<file path="config.mk">
export PLATFORM = ihp-sg13g2
export DESIGN_NAME = iterative_multiplier_flat
export DESIGN_NICKNAME = d
export VERILOG_FILES = /design/src/rtl/iterative_multiplier_if.sv /design/src/rtl/iterative_multiplier.sv /design/src/flat_wrapper.sv
export SDC_FILE = /design/constraint.sdc
export NUM_CORES = 1
export LEC_CHECK = 0
export BUFFER_PORTS_ARGS = -buffer_cell sg13g2_buf_4
export CAP_MARGIN = 15
export CORE_MARGIN = 20
export CORE_UTILIZATION = 50
export DETAILED_ROUTE_END_ITERATION = 10
export PLACE_DENSITY_LB_ADDON = 0.08
export SLEW_MARGIN = 15
export SYNTH_ARGS = -nofsm -noshare
export SYNTH_HDL_FRONTEND = slang
export SYNTH_SLANG_ARGS = --single-unit
</file>
<file path="constraint.sdc">
create_clock -name clk -period 3.2 [get_ports clk]
set_input_delay 0.16 -clock clk [delete_from_list [all_inputs] [get_ports clk]]
set_output_delay 0.16 -clock clk [all_outputs]
set_load 0.05 [all_outputs]
</file>
<file path="src/rtl/iterative_multiplier_if.sv">
// Request/response bundle between the decoder and the iterative multiplier.
interface iterative_multiplier_if #(
  parameter int unsigned WIDTH = 64
);
  logic             start;
  logic [1:0]       mode;
  logic [WIDTH-1:0] a;
  logic [WIDTH-1:0] b;
  logic             busy;
  logic             done;
  logic [WIDTH-1:0] result;

  // Requester side (decoder / testbench)
  modport master (
    output start, mode, a, b,
    input  busy, done, result
  );

  // Responder side (multiplier)
  modport slave (
    input  start, mode, a, b,
    output busy, done, result
  );
endinterface

</file>
<file path="src/rtl/iterative_multiplier.sv">
// Fixed-latency shift-add multiplier for MUL / UMULH / SMULH.
// Retires BITS_PER_CYCLE multiplier bits per BUSY cycle; done pulses for one
// cycle with the selected half of the 2*WIDTH product.
module iterative_multiplier #(
  parameter int unsigned WIDTH          = 64,
  parameter int unsigned BITS_PER_CYCLE = 1
) (
  input logic                   clk,
  input logic                   reset,
  iterative_multiplier_if.slave bus
);

  localparam int unsigned N    = WIDTH / BITS_PER_CYCLE;
  localparam int unsigned CntW = (N > 1) ? $clog2(N) : 1;
  localparam int unsigned Bpc  = BITS_PER_CYCLE;

  typedef enum logic [1:0] {StIdle, StBusy, StDone} state_e;

  state_e               state_q, state_d;
  logic [CntW-1:0]      count_q, count_d;
  logic [1:0]           mode_q, mode_d;
  logic                 sign_q, sign_d;
  logic [WIDTH-1:0]     mcand_q, mcand_d;
  // Upper half accumulates partial products; lower half starts as the
  // multiplier and is shifted out as product low bits shift in.
  logic [2*WIDTH-1:0]   acc_q, acc_d;
  logic [WIDTH-1:0]     result_q, result_d;
  logic                 busy_q, busy_d;
  logic                 done_q, done_d;

  logic                 smulh_req;
  logic [WIDTH-1:0]     a_mag, b_mag;
  logic [Bpc-1:0]       digit;
  logic [WIDTH+Bpc-1:0] pp, sum;
  logic [2*WIDTH-1:0]   step;
  logic [WIDTH-1:0]     hi_neg;

  // Next-state, datapath step and output selection
  always_comb begin
    state_d  = state_q;
    count_d  = count_q;
    mode_d   = mode_q;
    sign_d   = sign_q;
    mcand_d  = mcand_q;
    acc_d    = acc_q;
    result_d = result_q;

    smulh_req = (bus.mode == 2'b10);
    // Magnitudes are unsigned WIDTH bits so |min_int| = 2^(WIDTH-1) fits.
    a_mag = bus.a[WIDTH-1] ? (~bus.a + WIDTH'(1)) : bus.a;
    b_mag = bus.b[WIDTH-1] ? (~bus.b + WIDTH'(1)) : bus.b;

    digit = acc_q[Bpc-1:0];
    pp    = {{Bpc{1'b0}}, mcand_q} * {{WIDTH{1'b0}}, digit};
    sum   = {{Bpc{1'b0}}, acc_q[2*WIDTH-1:WIDTH]} + pp;
    step  = {sum, acc_q[WIDTH-1:Bpc]};
    // High half of the two's-complement negation: carry into it only when
    // the low half is all zeros.
    hi_neg = ~step[2*WIDTH-1:WIDTH] + WIDTH'(step[WIDTH-1:0] == '0);

    unique case (state_q)
      StIdle: begin
        if (bus.start) begin
          mode_d  = bus.mode;
          sign_d  = smulh_req & (bus.a[WIDTH-1] ^ bus.b[WIDTH-1]);
          mcand_d = smulh_req ? a_mag : bus.a;
          acc_d   = {{WIDTH{1'b0}}, (smulh_req ? b_mag : bus.b)};
          count_d = '0;
          state_d = StBusy;
        end
      end
      StBusy: begin
        acc_d   = step;
        count_d = count_q + CntW'(1);
        if (count_q == CntW'(N - 1)) begin
          state_d = StDone;
          unique case (mode_q)
            2'b01:   result_d = step[2*WIDTH-1:WIDTH];
            2'b10:   result_d = sign_q ? hi_neg : step[2*WIDTH-1:WIDTH];
            default: result_d = step[WIDTH-1:0];
          endcase
        end
      end
      StDone: state_d = StIdle;
      default: state_d = StIdle;
    endcase

    busy_d = (state_d != StIdle);
    done_d = (state_d == StDone);
  end

  // State and registered outputs, synchronous reset
  always_ff @(posedge clk) begin
    if (reset) begin
      state_q  <= StIdle;
      count_q  <= '0;
      mode_q   <= '0;
      sign_q   <= 1'b0;
      mcand_q  <= '0;
      acc_q    <= '0;
      result_q <= '0;
      busy_q   <= 1'b0;
      done_q   <= 1'b0;
    end else begin
      state_q  <= state_d;
      count_q  <= count_d;
      mode_q   <= mode_d;
      sign_q   <= sign_d;
      mcand_q  <= mcand_d;
      acc_q    <= acc_d;
      result_q <= result_d;
      busy_q   <= busy_d;
      done_q   <= done_d;
    end
  end

  assign bus.busy   = busy_q;
  assign bus.done   = done_q;
  assign bus.result = result_q;

endmodule
</file>
<file path="src/flat_wrapper.sv">
// flat-port wrapper written by rule: the top's interface ports become plain ports
module iterative_multiplier_flat 
#(
  parameter int unsigned WIDTH          = 64,
  parameter int unsigned BITS_PER_CYCLE = 1
)
  (clk, reset, bus_start, bus_mode, bus_a, bus_b, bus_busy, bus_done, bus_result);
  iterative_multiplier_if #(.WIDTH(WIDTH)) bus_i ();
  input logic clk;
  input logic reset;
  input wire logic [$bits(bus_i.start)-1:0] bus_start;
  input wire logic [$bits(bus_i.mode)-1:0] bus_mode;
  input wire logic [$bits(bus_i.a)-1:0] bus_a;
  input wire logic [$bits(bus_i.b)-1:0] bus_b;
  output wire logic [$bits(bus_i.busy)-1:0] bus_busy;
  output wire logic [$bits(bus_i.done)-1:0] bus_done;
  output wire logic [$bits(bus_i.result)-1:0] bus_result;
  assign bus_i.start = bus_start;
  assign bus_i.mode = bus_mode;
  assign bus_i.a = bus_a;
  assign bus_i.b = bus_b;
  assign bus_busy = bus_i.busy;
  assign bus_done = bus_i.done;
  assign bus_result = bus_i.result;
  iterative_multiplier #(.WIDTH(WIDTH), .BITS_PER_CYCLE(BITS_PER_CYCLE)) u_core (.clk(clk), .reset(reset), .bus(bus_i));
endmodule
</file>
Word-level counts from Yosys, hierarchy flattened. Index checks and enable logic that the tools add are counted.

$add $sub $neg: 5. $mul: 1. Equality and inequality tests: 7. Mux-type cells: 13. Bitwise operators: 5. Reduce and logical (&&, ||, !) cells: 7.

Operators by type and width (count): $mux W64 (5); $pmux W128 S2 (1); $not A64 Y64 (3); $add A64 B1 Y64 const B (2); $mux W128 (1); $pmux W64 S2 (1); $add A64 B65 Y65 (1); $mul A64 B1 Y65 (1); $add A64 B1 Y64 (1); $logic_not A64 Y1 (1); $pmux W6 S2 (1); $add A6 B1 Y6 const B (1); $eq A2 B2 Y1 const B (3); $eq A6 B6 Y1 const B (1); $mux W6 (1); $reduce_and A2 Y1 (3); $eq A2 B1 Y1 const B (2); $mux W2 (2); $pmux W2 S2 (1); $reduce_bool A2 Y1 (2); $logic_not A2 Y1 (1); $ne A2 B2 Y1 const B (1); $and A1 B1 Y1 (1); $xor A1 B1 Y1 (1).

Flip-flop bits (word level): 269. Bits of input ports: 133. Logic and storage cells: 47.

Longest topological paths before layout.
Depth in word-level cells: 6. Mapped depth: 30. Depth with buffers taken out: 18.

Least setup slack after synthesis. OpenSTA, ideal clock, no wires.

Kind: register -> register. From: reg u_core.mcand_q[0]. To: reg u_core.result_q[62], in the netlist u_core.bus.result[62]. Setup time: 0.126 ns. Arrival: 3.327 ns. Required time: 3.074 ns. Setup slack: -0.253 ns. Cell stages (with the launch flop): 30. Path through: dfrbpq_1 buf_8 and3_1 buf_2 o21ai_1 nand3_1 buf_8 a221oi_1 buf_2 or3_1 buf_4 nand2b_1 a221oi_1 xnor2_1 buf_4 nor4_1 nand4_1 buf_4 or4_1 buf_2 nor4_2 buf_8 and4_1 buf_2 and4_1 buf_8 a21oi_1 xnor2_1 a21o_1 a21oi_1.

Longest elaborated chain between the ends: 6.

RTL lines: from (decl) (RTL line iterative_multiplier.sv:23) `logic [WIDTH-1:0] mcand_q, mcand_d;`; from (signal assigned) (RTL line iterative_multiplier.sv:109) `mcand_q <= mcand_d;`; $mul A64 B1 Y65 * (RTL line iterative_multiplier.sv:54) `pp = {{Bpc{1'b0}}, mcand_q} * {{WIDTH{1'b0}}, digit};`; $add A64 B65 Y65 * (RTL line iterative_multiplier.sv:55) `sum = {{Bpc{1'b0}}, acc_q[2*WIDTH-1:WIDTH]} + pp;`; $logic_not A64 Y1 or $not A64 Y64 (tied branches) (RTL line iterative_multiplier.sv:59) `hi_neg = ~step[2*WIDTH-1:WIDTH] + WIDTH'(step[WIDTH-1:0] == '0);`; $add A64 B1 Y64 (RTL line iterative_multiplier.sv:59); $mux W64 (RTL line iterative_multiplier.sv:79) `2'b10: result_d = sign_q ? hi_neg : step[2*WIDTH-1:WIDTH];`; $pmux W64 S2 * (RTL line iterative_multiplier.sv:77) `unique case (mode_q)`; to (signal assigned) (RTL line iterative_multiplier.sv:111) `result_q <= result_d;`; to (decl) (RTL line iterative_multiplier.sv:27) `logic [WIDTH-1:0] result_q, result_d;`.

Mark *: on every way between the ends. The rest lies on a longest branch, timed or not. A chain may end at the register's enable or synchronous reset.

Worst setup path in the final report.
From: reg u_core.acc_q[0]. To: reg u_core.result_q[63], in the netlist u_core.bus.result[63].

Longest elaborated chain between the ends: 6.

RTL lines: from (decl) (RTL line iterative_multiplier.sv:26) `logic [2*WIDTH-1:0] acc_q, acc_d;`; from (signal assigned) (RTL line iterative_multiplier.sv:100) `acc_q <= '0;`; from (signal assigned) (RTL line iterative_multiplier.sv:110) `acc_q <= acc_d;`; $mul A64 B1 Y65 * (RTL line iterative_multiplier.sv:54); $add A64 B65 Y65 * (RTL line iterative_multiplier.sv:55); $logic_not A64 Y1 or $not A64 Y64 (tied branches) (RTL line iterative_multiplier.sv:59); $add A64 B1 Y64 (RTL line iterative_multiplier.sv:59); $mux W64 (RTL line iterative_multiplier.sv:79); $pmux W64 S2 * (RTL line iterative_multiplier.sv:77).

Marked as above.

==> results.sh <==
export IMPL_status="finished, violations left"
export IMPL_violations="negative setup slack"
export IMPL_start_util=0.5073
export IMPL_worst_slew_pin_slew_ns=0.5131
export IMPL_hpwl_um=96520
export IMPL_crit_slowest_cell="or4_1"
export IMPL_cts_buffers=43
export IMPL_final_min_clock_period_ns=3.647
export IMPL_syn_area_mm2=0.04352
export IMPL_slew_viol_final=0
export IMPL_die_w_um=335.0
export IMPL_dr_pass1_iters=5
export IMPL_cp_start_kind="register"
export IMPL_finalSetupViolations=37
export IMPL_critical_path_required_ns=3.35
export IMPL_finalWorstSetupSlack_ns=-0.4465
export IMPL_area_growth_pct=26.83
export IMPL_clk_latency_ns=0.28
export IMPL_grt_ovfl_total=0
export IMPL_synth_flop_cell="dfrbpq_1"
export IMPL_final_nets=4669
export IMPL_synth_compound_area_frac=0.1864
export IMPL_placed_area_mm2=0.05093
export IMPL_mostFrequentLayoutCells="877 x buf_1, 466 x nor2_1, 351 x nand2_1"
export IMPL_rsz0062_at_grt="true"
export IMPL_cp_end_kind="register"
export IMPL_yosys_warnings=1
export IMPL_grt_max_degree=9
export IMPL_final_area_mm2=0.05520
export IMPL_layout_commonest_cell="buf_1"
export IMPL_h_tree_depth=3
export IMPL_drive_gt1_frac=0.1132
export IMPL_timing_fmax_mhz=274.2
export IMPL_first_global_vias=27140
export IMPL_synth_mux_area_frac=0.002502
export IMPL_clkTransAtPathRegs_ns=0.03
export IMPL_post_route_drc_count=0
export IMPL_arrival_ns=3.80
export IMPL_hold_buffers=0
export IMPL_diodes=0
export IMPL_avgViaCountPerCell=6.030
export IMPL_postSynthAreaPerCell_um2=12.60
export IMPL_synthTopCellsByArea="dfrbpq_1 30%, nor2_1 8.1%, xnor2_1 6.5%"
export IMPL_core_area_mm2=0.08578
export IMPL_cellPowerDensity_mw_per_mm2=175.8
export IMPL_io_pins=199
export IMPL_drt_initial_drc_count=1682
export IMPL_vdd_drop_max_mv=9.969
export IMPL_seq_area_frac_synth=0.3017
export IMPL_drv_fanout=0
export IMPL_critPathMostFrequentCell="o21ai_1"
export IMPL_critPathKind="register to register"
export IMPL_leakage_nw=2205
export IMPL_cp_cell_sequence="buf_2 -> buf_8 -> o21ai_1 -> nand2b_1 -> a221oi_1 -> a221oi_1 -> buf_2 -> buf_2 -> o21ai_1 -> a21oi_1 -> o21ai_1 -> xnor2_1 -> nor4_2 -> nand4_1 -> or4_1 -> nor4_2 -> and4_1 -> and4_2 -> nand3b_1 -> and3_1 -> o21ai_1 -> a21oi_1"
export IMPL_grt_pass1_wl_um=181100
export IMPL_ys_types=39
export IMPL_drt_total_wl_um=119200
export IMPL_slowest_delay_ns=0.28
export IMPL_finalSetupTns_ns=-10.55
export IMPL_synth_comb_area_leader="simple AND/OR/NAND/NOR gates"
export IMPL_dieArea_mm2=0.1122
export IMPL_wire_per_inst_um=26.25
export IMPL_maxSlewHeadroom=0.7954
export IMPL_synth_xor_area_frac=0.1094
export IMPL_fin_crit_sh=1.140
export IMPL_critical_path_max_fanout=6
export IMPL_finalHoldViolations=0
export IMPL_hold_class="primary input to register"
export IMPL_fp_dieH_um=335.0
export IMPL_synth_simple_gate_area_frac=0.2999
export IMPL_io_buffer_count=198
export IMPL_vias=27380
export IMPL_final_antenna_net_count=0
export IMPL_clk_path_buf_depth=3
export IMPL_cts_sinks=268
export IMPL_tap_cell_count=0
export IMPL_antenna_found_initial=0
export IMPL_synth_largest_area_cell="dfrbpq_1"
export IMPL_ys_seq_elements=268
export IMPL_gp_congestion=0.5808
export IMPL_grtUsageTotal=0.1347
export IMPL_syn_inst=3453
export IMPL_maxCapViolCount=0
export IMPL_ctsRootBufferMaster="buf_16"
export IMPL_cts_tree="done"
export IMPL_core_rowCount=77
export IMPL_yosys_area_top_type_share=0.3017
export IMPL_finalClockSkew_ns=0.009354
report_power, final:
part	switching [W]	internal (W)
Clock	0.00116	0.00223
Combinational	0.000889	0.000608
Sequential	0.000100	0.00471
cells in the mapped netlist, types with 40 or more instances:
library cell / instances
nor2_1: 486
nand2_1: 366
buf_1: 279
a21oi_1: 276
dfrbpq_1: 268
o21ai_1: 262
xnor2_1: 194
a22oi_1: 184
nor3_1: 155
xor2_1: 134
inv_1: 90
nand3_1: 90
nor2b_1: 85
buf_2: 73
and2_1: 68
nand4_1: 49
a21o_1: 48
buf_4: 45
nand2b_1: 43
a221oi_1: 40
flip-flops by register name, indices dropped and copies added (netlist names):
| signal | cells |
|---|---|
| u_core.bus.result | 64 |
| u_core.count_q | 6 |
| u_core.acc_q | 128 |
| u_core.bus.busy | 1 |
| u_core.sign_q | 1 |
| u_core.state_q | 2 |
| u_core.mode_q | 2 |
| u_core.mcand_q | 64 |
cell families (layout without fill, tap and decap cells):
logic type             after synthesis  after routing
AO/OA/AOI/OAI                      813            813
multiplexers                         6              6
AND/OR/NAND/NOR                   1527           1527
buffers and inverters              510           1331
XOR/XNOR                           328            328
flip-flops                         268            268
other                                1            268
area by class of cell:
class | instances | area (µm²)
Tie cell | 268 | 1945
Inverter | 91 | 497.1
Fill cell | 4631 | 30580
Multi-Input combinational cell | 2674 | 26650
Clock buffer | 49 | 2223
Clock inverter | 1 | 10.89
Sequential cell | 268 | 13150
Timing Repair Buffer | 1190 | 10720
critical path, delay by kind of cell, from the launching register on:
family | cells | cell delay (ns)
buf+inv | 4 | 0.39
compound gates | 8 | 0.97
xor+xnor | 1 | 0.14
flops | 1 | 0.25
simple gates | 9 | 1.77
metal layers:
layer   up-vias  wire length (µm)  track usage
Metal1    13770                 -            -
Metal2    12510             57410       0.3174
Metal3     1083             54320       0.2212
Metal4       20              7321      0.01020
Metal5        -               141    0.0003649
worst paths after layout:
check                           slack [ns]             startpoint                    end  cells after the start
worst min register to register        0.30  u_core.bus.result[60]  u_core.bus.result[60]                      2
worst min-delay path                  0.07            bus_mode[0]       u_core.mode_q[0]                      3
worst max register to register       -0.45        u_core.acc_q[0]  u_core.bus.result[63]                     22
worst max-delay path                 -0.45        u_core.acc_q[0]  u_core.bus.result[63]                     22
metrics by stage:
stage | power [W] | instances | util | setup slack [ns] | hold slack [ns]
CTS | 0.009622 | 4522 | 0.6352 | -0.2576 | 0.03153
global placement | 0.006167 | 4339 | 0.5936 | -0.2862 | 0.2976
global route | 0.009976 | 4541 | 0.6435 | -0.7016 | 0.03345
finish | 0.009702 | 4541 | 0.6435 | -0.4465 | 0.06944
floorplan | 0.005685 | 3720 | - | -0.08256 | 0.2658
detailed placement | 0.006199 | 4340 | 0.5937 | -0.4495 | 0.2952
timing repair:
| item | 4_1_cts | 5_1_grt |
|---|---|---|
| setup buffers | 197 | 47 |
| resized for setup | 61 | 109 |
| pin swaps | 70 | 103 |
| cloned | 0 | 0 |
| endpoints found under the setup margin | 37 | 57 |
Note: power is estimated with default switching activity, not from simulation.
